`config.mk`:
```
export PLATFORM = ihp-sg13g2
export DESIGN_NAME = lcd_shadow_rx
export DESIGN_NICKNAME = d
export VERILOG_FILES = /design/src/rtl/lcd_bus_pkg.sv /design/src/rtl/lcd_ac_step.sv /design/src/rtl/lcd_shadow_rx.sv
export SDC_FILE = /design/constraint.sdc
export NUM_CORES = 1
export LEC_CHECK = 0
export ABC_AREA = 0
export BUFFER_PORTS_ARGS = -buffer_cell sg13g2_buf_2
export CORE_ASPECT_RATIO = 0.75
export CORE_UTILIZATION = 25
export DETAILED_ROUTE_END_ITERATION = 10
export GPL_TIMING_DRIVEN = 0
export SETUP_SLACK_MARGIN = 0.02
export SYNTH_ARGS = -nofsm -noshare
export SYNTH_HDL_FRONTEND = slang
export SYNTH_SLANG_ARGS = --single-unit
```
`constraint.sdc`:
```
create_clock -name clk_1k -period 12.05 [get_ports clk_1k]
set_input_delay 0.6025 -clock clk_1k [delete_from_list [all_inputs] [get_ports clk_1k]]
set_output_delay 0.6025 -clock clk_1k [all_outputs]
set_load 0.02 [all_outputs]
```
`src/rtl/lcd_bus_pkg.sv`:
```
`default_nettype none
// ============================================================================
// Module      : lcd_bus_pkg
// Description : Shared HD44780 write-bus opcodes, DDRAM map and fill value.
// Revision    : 1.0 - initial release
// ============================================================================
package lcd_bus_pkg;

    localparam logic [7:0] c_op_clr   = 8'h01;
    localparam logic [7:0] c_op_home  = 8'h02;
    localparam logic [7:0] c_op_entry = 8'h04;
    localparam logic [7:0] c_op_disp  = 8'h08;
    localparam logic [7:0] c_op_shift = 8'h10;
    localparam logic [7:0] c_op_func  = 8'h20;
    localparam logic [7:0] c_op_cgram = 8'h40;
    localparam logic [7:0] c_op_ddram = 8'h80;

    localparam logic [6:0] c_row0_base = 7'h00;
    localparam logic [6:0] c_row1_base = 7'h40;
    localparam logic [6:0] c_row0_end  = 7'h27;
    localparam logic [6:0] c_row1_end  = 7'h67;

    localparam logic [7:0] c_blank = 8'h20;

    typedef enum logic [0:0] {
        ST_IDLE  = 1'b0,
        ST_CLEAR = 1'b1
    } clr_state_t;

endpackage
`default_nettype wire

```
`src/rtl/lcd_ac_step.sv`:
```
`default_nettype none
// ============================================================================
// Module      : lcd_ac_step
// Description : Next DDRAM address counter value with two-line wrap.
// Revision    : 1.0 - initial release
// ============================================================================
module lcd_ac_step
    import lcd_bus_pkg::*;
(
    input  logic [6:0] ac,
    input  logic       dir,
    output logic [6:0] ac_next
);

    always_comb begin
        ac_next = dir ? (ac + 7'd1) : (ac - 7'd1);
        if (dir) begin
            if (ac == c_row0_end)      ac_next = c_row1_base;
            else if (ac == c_row1_end) ac_next = c_row0_base;
        end else begin
            if (ac == c_row1_base)      ac_next = c_row0_end;
            else if (ac == c_row0_base) ac_next = c_row1_end;
        end
    end

endmodule
`default_nettype wire

```
`src/rtl/lcd_shadow_rx.sv`:
```
`default_nettype none
// ============================================================================
// Module      : lcd_shadow_rx
// Description : Decodes LCD write-bus transfers into a 2x16 shadow DDRAM.
// Revision    : 1.0 - initial release
// ============================================================================
module lcd_shadow_rx
    import lcd_bus_pkg::*;
#(
    parameter int         ROW_LEN = 16,
    parameter logic [7:0] BLANK   = c_blank
) (
    input  logic       clk_1k,
    input  logic       clr_sw,
    input  logic       lcd_rs,
    input  logic       lcd_rw,
    input  logic       lcd_e,
    input  logic [7:0] lcd_data,
    input  logic [4:0] rd_addr,
    output logic [7:0] rd_char,
    output logic [6:0] ac,
    output logic       disp_on,
    output logic       busy,
    output logic       upd,
    output logic       ovr
);

    localparam int c_cells = 2 * ROW_LEN;

    logic [7:0] r_mem [0:c_cells-1];
    logic       r_e_q;
    logic       r_inc;
    logic       r_cgram;
    logic [4:0] r_cnt;
    clr_state_t r_state;

    clr_state_t w_state_nxt;
    logic [6:0] w_ac_nxt;
    logic [6:0] w_ac_step;
    logic       w_inc_nxt;
    logic       w_cgram_nxt;
    logic       w_disp_nxt;
    logic       w_upd_nxt;
    logic       w_wr_en;
    logic [4:0] w_wr_idx;
    logic [7:0] w_wr_val;
    logic       w_xfer;
    logic       w_dir;

    // A write cycle is a falling edge of lcd_e with lcd_rw low.
    assign w_xfer = r_e_q & ~lcd_e & ~lcd_rw;
    assign busy   = (r_state == ST_CLEAR);
    // Data writes follow entry mode; cursor shifts follow R/L.
    assign w_dir  = lcd_rs ? r_inc : lcd_data[2];

    lcd_ac_step u_ac_step (
        .ac      (ac),
        .dir     (w_dir),
        .ac_next (w_ac_step)
    );

    always_comb begin
        w_state_nxt = r_state;
        w_ac_nxt    = ac;
        w_inc_nxt   = r_inc;
        w_cgram_nxt = r_cgram;
        w_disp_nxt  = disp_on;
        w_upd_nxt   = 1'b0;
        w_wr_en     = 1'b0;
        w_wr_idx    = {ac[6], ac[3:0]};
        w_wr_val    = lcd_data;
        case (r_state)
            ST_IDLE: begin
                if (w_xfer && !lcd_rs) begin
                    if (|(lcd_data & c_op_ddram)) begin
                        w_ac_nxt    = lcd_data[6:0];
                        w_cgram_nxt = 1'b0;
                    end else if (|(lcd_data & c_op_cgram)) begin
                        w_cgram_nxt = 1'b1;
                    end else if (|(lcd_data & c_op_func)) begin
                        w_ac_nxt = ac;
                    end else if (|(lcd_data & c_op_shift)) begin
                        if (!lcd_data[3]) w_ac_nxt = w_ac_step;
                    end else if (|(lcd_data & c_op_disp)) begin
                        w_disp_nxt = lcd_data[2];
                    end else if (|(lcd_data & c_op_entry)) begin
                        w_inc_nxt = lcd_data[1];
                    end else if (|(lcd_data & c_op_home)) begin
                        w_ac_nxt = c_row0_base;
                    end else if (|(lcd_data & c_op_clr)) begin
                        w_state_nxt = ST_CLEAR;
                    end
                end else if (w_xfer && lcd_rs && !r_cgram) begin
                    w_ac_nxt = w_ac_step;
                    // Only 0x00-0x0F and 0x40-0x4F map onto visible cells.
                    if (ac[5:4] == 2'b00) begin
                        w_wr_en   = 1'b1;
                        w_upd_nxt = 1'b1;
                    end
                end
            end
            ST_CLEAR: begin
                w_wr_en  = 1'b1;
                w_wr_idx = r_cnt;
                w_wr_val = BLANK;
                if (r_cnt == 5'(c_cells - 1)) begin
                    w_state_nxt = ST_IDLE;
                    w_ac_nxt    = c_row0_base;
                    w_inc_nxt   = 1'b1;
                    w_upd_nxt   = 1'b1;
                end
            end
            default: w_state_nxt = ST_IDLE;
        endcase
    end

    always_ff @(posedge clk_1k or posedge clr_sw) begin
        if (clr_sw) begin
            for (int i = 0; i < c_cells; i++) r_mem[i] <= BLANK;
            r_e_q   <= 1'b0;
            r_inc   <= 1'b1;
            r_cgram <= 1'b0;
            r_cnt   <= 5'd0;
            r_state <= ST_IDLE;
            ac      <= 7'd0;
            disp_on <= 1'b0;
            upd     <= 1'b0;
            ovr     <= 1'b0;
            rd_char <= BLANK;
        end else begin
            r_e_q   <= lcd_e;
            r_state <= w_state_nxt;
            r_inc   <= w_inc_nxt;
            r_cgram <= w_cgram_nxt;
            r_cnt   <= busy ? (r_cnt + 5'd1) : 5'd0;
            ac      <= w_ac_nxt;
            disp_on <= w_disp_nxt;
            upd     <= w_upd_nxt;
            if (w_xfer && busy) ovr <= 1'b1;
            if (w_wr_en) r_mem[w_wr_idx] <= w_wr_val;
            rd_char <= r_mem[rd_addr];
        end
    end

endmodule
`default_nettype wire

```
==> impl_metrics.json, run 1 <==
{
  "ant_nets": 0,
  "min_period_ns": 2.56,
  "cts_resized": 0,
  "ctsHoldBuffers": 0,
  "synth_seq_cells": 283,
  "synth_area_leader_cell": "dfrbpq_1",
  "synth_cell_types": 30,
  "slew_headroom_pct": 75.3,
  "crit_family": "buffers and inverters",
  "root_buffer": "buf_16",
  "drive_above_1_share_pct": 12.3,
  "crit_type": "input port to flip-flop",
  "yosys_warnings": 1,
  "drv_slew": 0,
  "gr-usage-metal4_pct": 0.0759,
  "n_antenna_cell": 0,
  "ir_worst_vdd_mv": 1.50,
  "drv_fanout": 0,
  "core_area_um2": 97600,
  "port-buffer-count": 32,
  "ys_top_cells_by_area": "dfrbpq_1 56%, mux2_1 20%, mux4_1 11%",
  "n_fill_cell": 6168,
  "synth_top_cell_area_share_pct": 55.7,
  "dp_worst_setup_slack_ns": 9.21,
  "tap_cells": 0,
  "avgViaCountPerCell": 7.20,
  "critPathLaunch": "rd_addr[1]",
  "drtIter0Drc": 406,
  "fin_worst_skew_ns": 0.00495,
  "initial_core_util_pct": 25.5,
  "netlist_instances": 972,
  "dp_hpwl_um": 41500,
  "status": "finished, final reports clean",
  "pin_count": 37,
  "whs_ns": 0.284,
  "setup_viol": 0,
  "dr.pass1.iters": 4,
  "synth-seq-area-share_pct": 55.7,
  "drc_errors": 0,
  "grt_pass1_vias": 9309,
  "r2r_start": "busy",
  "synth_flop_cell": "dfrbpq_1",
  "synthMostInstantiatedCell": "dfrbpq_1",
  "busiest_layer": "Metal2",
  "grt_pass1_wl_um": 79500,
  "clk_latency_ns": 0.27,
  "critPathBufInv": 6,
  "num_rows": 71,
  "grt_max_degree": 9,
  "gp_congestion": 0.446,
  "hold_path.class": "flip-flop to flip-flop",
  "metal2_usage_pct": 12.2,
  "wl_um": 55700,
  "antenna_found_initial": 0,
  "die_width_um": 399,
  "worst_pin_slew_ns": 0.618,
  "die_height_um": 308,
  "hold_path.startpoint": "ovr",
  "num_vias": 8318,
  "dp.cells": 1106,
  "worstPathRequired_ns": 12.19,
  "finalHoldViolCount": 0,
  "min_period_over_period_pct": 21.3,
  "syn_avg_cell_area_um2": 25.6,
  "nets": 1171,
  "crit_path_start_kind": "input port",
  "crit_slowest_cell": "buf_1",
  "grt-ovfl-total": 0,
  "clk_path_buf_depth": 3,
  "cap_violations": 0,
  "power_density_nw_per_um2": 88.0,
  "cp_max_fo": 8,
  "p_leak_nw": 4560,
  "cp-end-kind": "flip-flop",
  "clk_pin_slew_worst_paths_ns": 0.02,
  "grtUsageTotal_pct": 5.86,
  "rsz0062_at_grt": "no",
  "wl_per_cell_um": 48.2,
  "synth_fp_nets": 990,
  "fin_ws_ns": 9.49,
  "max_clock_freq_ghz": 0.390,
  "path_cells": "buf_2 > buf_1 > buf_2 > buf_1 > buf_1 > buf_1 > o21ai_1 > a22oi_1 > and2_1",
  "final_cells": 1156,
  "crit_path_frequent_cell": "buf_1",
  "syn_area_um2": 24900,
  "grt_use_metal3_pct": 11.2,
  "h-tree-depth": 3,
  "cts_tree": "done",
  "fin_setup_tns_ns": 0,
  "cts_setup_buffers": 0,
  "clock-sinks": 283,
  "die-area_um2": 123000,
  "area_growth_pct": 13.3,
  "slowest_delay_ns": 0.39,
  "synth.top_cells.by_count": "283 x dfrbpq_1, 273 x mux2_1, 71 x mux4_1, 49 x buf_1",
  "cts_made_buffers": 45,
  "worst_ep_arrival_time_ns": 2.71
}
-- final timing paths --
check	endpoint	cells past startpoint	slack (ns)
worst max-delay path	rd_char[6]	9	9.49
worst min-delay path	ovr	1	0.28
worst max register to register	r_mem[171]	9	9.83
worst min register to register	ovr	1	0.28
max in group asynchronous	r_mem[116]	6	10.32
min in group asynchronous	r_mem[90]	3	0.92
-- per-layer routing --
metal   part of all wire, %  vias to the layer above  wire length, um
Metal1                    -                     4174                -
Metal2                   47                     4045            26000
Metal3                   52                       99            29100
Metal4                  1.2                        0              687
Metal5                    0                        -                0
-- final cells by class --
cell class / count / area [um2] / share of cell area (%)
buffer: 108 / 1260 / 4.47
timing repair buffer: 134 / 1030 / 3.66
inverter: 12 / 65.3 / 0.232
multi-input combinational: 569 / 9700 / 34.4
sequential: 283 / 13900 / 49.2
clock buffer: 50 / 2270 / 8.05
-- power breakdown --
part,switching [mW],internal [mW]
clock network,0.291,0.603
logic,0.126,0.108
registers,0.0223,1.33
-- kinds of logic (layout without fill, tap and decap cells) --
family          count (synthesis)  count (layout)  synth area share [%]
flops                         283             283                  55.7
xor+xnor                        8               8                 0.467
buf+inv                       120             304                  5.33
simple gates                  153             153                  5.17
compound gates                 64              64                  2.56
mux                           344             344                  30.8
-- worst register-to-register path: cells and delay by family, from the launching register on --
kind                   cells  stage delay (ns)
buffers and inverters      7             1.22
flip-flops                 1             0.17
multiplexers               1             0.18
AND/OR/NAND/NOR            1             0.51
-- sequential cells by signal, summed over array words and instances, names as in the netlist --
register / flops
r_mem: 256
rd_char: 8
ac: 7
r_cnt: 5
busy: 1
disp_on: 1
ovr: 1
r_cgram: 1
r_e_q: 1
r_inc: 1
upd: 1
-- per-stage QoR --
stage	utilization, %	cell area (um2)	power, mW
6_report	28.9	28200	2.48
5_1_grt	28.9	28200	2.54
4_1_cts	28.9	28200	2.48
3_5_place_dp	26.5	25900	1.59
3_3_place_gp	25.8	25200	1.60
2_1_floorplan	-	24900	1.53
-- placed cells by master (no fill, tap or decap), drive strengths merged --
cell type and count:
nand3b 3, inv 12, nor3 5, mux2 273
a22oi 12, or3 1, a221oi 4, and4 1
and2 13, nand4 2, xnor2 5, mux4 71
or2 2, nand2b 21, nor2 39, xor2 3
a21o 4, nor2b 17, and3 2, nor4 2
dfrbpq 283, a21oi 14, o21ai 30, buf 292
nand2 38, nand3 7
(Power assumes the default switching activity.)
==> run 2, diff against run 1 <==
--- a/config.mk
+++ b/config.mk
@@ -5,7 +5,7 @@
 export SDC_FILE = /design/constraint.sdc
 export NUM_CORES = 1
 export LEC_CHECK = 0
-export ABC_AREA = 0
+export ABC_AREA = 1
 export BUFFER_PORTS_ARGS = -buffer_cell sg13g2_buf_2
 export CORE_ASPECT_RATIO = 0.75
 export CORE_UTILIZATION = 25
==> constraint.sdc (replaced) <==
create_clock -name clk_1k -period 2.5 [get_ports clk_1k]
set_input_delay 0.125 -clock clk_1k [delete_from_list [all_inputs] [get_ports clk_1k]]
set_output_delay 0.125 -clock clk_1k [all_outputs]
set_load 0.02 [all_outputs]
==> impl_metrics.json, run 2 <==
{
  "status": "finished, final reports clean",
  "crit_slowest_cell": "buf_1",
  "n_antenna_cell": 0,
  "cell_internal_pwr_mw": 10.4,
  "cts_made_buffers": 45,
  "synth_area_leader_cell": "dfrbpq_1",
  "gr-usage-metal4_pct": 0.527,
  "syn_avg_cell_area_um2": 15.9,
  "clk_pin_slew_worst_paths_ns": 0.03,
  "grt-ovfl-total": 0,
  "grt_pass1_wl_um": 108000,
  "regMostFlops": "r_mem",
  "path_cells": "buf_2 > buf_1 > inv_1 > buf_2 > buf_1 > buf_2 > buf_1 > buf_2 > buf_1 > nand2_1 > a221oi_1 > o21ai_1 > a22oi_1",
  "synth_cell_types": 31,
  "fin_ws_ns": 0.352,
  "setup_viol": 0,
  "ant_nets": 0,
  "synthMostInstantiatedCell": "o21ai_1",
  "dr.pass1.iters": 5,
  "core_area_um2": 100000,
  "worst_ep_arrival_time_ns": 2.25,
  "clkPwrFrac_pct": 32.8,
  "synth.top_cells.by_count": "355 x o21ai_1, 307 x nand2_1, 283 x dfrbpq_1, 133 x a21oi_1, 94 x inv_1",
  "synth_comb_area_leader": "compound AO/OA/AOI/OAI gates",
  "drive_above_1_share_pct": 10.5,
  "num_vias": 13300,
  "reg_top3": "r_mem (256), rd_char (8), ac (7)",
  "synth_fp_nets": 1619,
  "clk_latency_ns": 0.27,
  "ir_worst_vdd_mv": 15.0,
  "drv_fanout": 0,
  "metal2_usage_pct": 15.7,
  "crit_path_start_kind": "input port",
  "port-buffer-count": 32,
  "cp-end-kind": "flip-flop",
  "num_rows": 72,
  "ys_top_cells_by_area": "dfrbpq_1 54%, o21ai_1 13%, nand2_1 8.7%",
  "power_frac_comb_pct": 13.5,
  "root_buffer": "buf_16",
  "yosys.area_share.simple_pct": 17.2,
  "h-tree-depth": 3,
  "dp_worst_setup_slack_ns": 0.162,
  "worstPathRequired_ns": 2.60,
  "rsz0062_at_grt": "no",
  "crit_type": "input port to flip-flop",
  "whs_ns": 0.0624,
  "synth_compound_area_share_pct": 20.5,
  "synth-xor-area-share_pct": 0.284,
  "die_height_um": 312,
  "drtIter0Drc": 1175,
  "cap_violations": 0,
  "drc_errors": 0,
  "max_clock_freq_ghz": 0.465,
  "grt_use_metal3_pct": 13.9,
  "p_leak_nw": 4610,
  "fin_util_pct": 29.2,
  "final_cell_mix": "355 x o21ai_1, 307 x nand2_1, 283 x dfrbpq_1",
  "finalInstanceArea_um2": 29300,
  "final_common_cell": "o21ai_1",
  "initial_core_util_pct": 25.4,
  "yosys_warnings": 1,
  "die-area_um2": 126000,
  "synthMuxAreaShare_pct": 0.142,
  "avgViaCountPerCell": 7.19,
  "slowest_delay_ns": 0.25,
  "tap_cells": 0,
  "area_growth_pct": 14.6,
  "largest_reg_flops": 256,
  "drv_slew": 0,
  "synth_flop_cell": "dfrbpq_1",
  "dp_hpwl_um": 59300,
  "wl_per_cell_um": 41.3,
  "cts_tree": "done",
  "switching_share_pct": 21.7,
  "fin_setup_tns_ns": 0,
  "nets": 1858,
  "power_density_nw_per_um2": 454,
  "finalHoldViolCount": 0,
  "switching_power_mw": 2.88,
  "grt_max_degree": 9,
  "clock-sinks": 283,
  "netlist_instances": 1601,
  "hold_path.class": "input port to flip-flop",
  "die_width_um": 404,
  "antenna_found_initial": 0,
  "min_period_over_period_pct": 85.9,
  "min_period_ns": 2.15,
  "pwr-share-seq_pct": 53.6,
  "cp_max_fo": 8,
  "slew_headroom_pct": 83.6,
  "syn_area_um2": 25500,
  "gp_congestion": 0.505,
  "fin_worst_skew_ns": 0.00830,
  "wl_um": 76100,
  "synth_seq_cells": 283,
  "worst_pin_slew_ns": 0.411,
  "pin_count": 37,
  "placed_area_um2": 27000,
  "clk_path_buf_depth": 3,
  "synth-seq-area-share_pct": 54.3,
  "busiest_layer": "Metal2",
  "synth_top_cell_area_share_pct": 54.3,
  "grt_pass1_vias": 13100,
  "grtUsageTotal_pct": 7.66
}
-- run 2: cell types whose count changed after synthesis, moves of 35 or more --
cell | previous run | this run
o21ai_1 | 30 | 355
nand2_2 | 0 | 35
nand3_1 | 7 | 65
mux2_1 | 273 | 2
inv_1 | 12 | 94
mux4_1 | 71 | 0
nand2_1 | 38 | 307
a21oi_1 | 14 | 133
-- run 2: metrics by stage --
step / cells / total power [mW]
after floorplan: 1601 / 8.24
after global placement: 1633 / 8.81
after detailed placement: 1792 / 8.92
after CTS: 1843 / 13.2
after global routing: 1843 / 13.6
final: 1843 / 13.3
-- run 2: worst max-delay path, delay by kind of cell --
kind / cells / cell delay [ns]
buffers and inverters: 9 / 1.50
AND/OR/NAND/NOR: 1 / 0.10
AO/OA/AOI/OAI: 3 / 0.52
-- run 2: layer usage --
metal	wire (um)	part of all wire (%)	up-vias
Metal5	2400	3.1	-
Metal4	5060	6.6	116
Metal3	37000	49	725
Metal2	31600	42	6322
Metal1	-	-	6090
-- run 2: power by group through the flow --
stage	Combinational (mW)	Clock [mW]	Sequential, mW
after floorplan	1.11	0	7.13
after global routing	1.94	4.51	7.16
after detailed placement	1.75	0	7.17
final	1.80	4.36	7.12
after global placement	1.63	0	7.18
after CTS	1.76	4.35	7.12
-- run 2: cell type report --
type	count	area (um2)
Clock buffer	50	2270
Buffer	121	1370
Multi-Input combinational cell	1098	9730
Fill cell	6654	71100
Inverter	99	564
Timing Repair Buffer	192	1460
Sequential cell	283	13900
-- run 2: path summary, 6_finish.rpt --
| path | start | endpoint | slack (ns) | depth (start not counted) |
|---|---|---|---|---|
| min in group asynchronous | clr_sw | r_mem[96] | 0.28 | 3 |
| max in group asynchronous | clr_sw | r_mem[180] | 1.21 | 6 |
| hold / removal | lcd_data[2] | disp_on | 0.06 | 3 |
| setup reg to reg | busy | r_mem[59] | 0.49 | 11 |
| hold reg to reg | r_cnt[0] | r_cnt[0] | 0.27 | 1 |
| setup / recovery | rd_addr[0] | rd_char[3] | 0.35 | 13 |
-- run 2: timing repair --
action                                 CTS  global route
setup buffers                            0             0
gates resized for setup                  0             0
hold buffers                             1             0
endpoints found under the hold margin    1             0
-- run 2: cells by family after synthesis --
logic type,count (synthesis)
multiplexers,2
flip-flops,283
AO/OA/AOI/OAI,553
AND/OR/NAND/NOR,538
XOR/XNOR,5
buffers and inverters,220
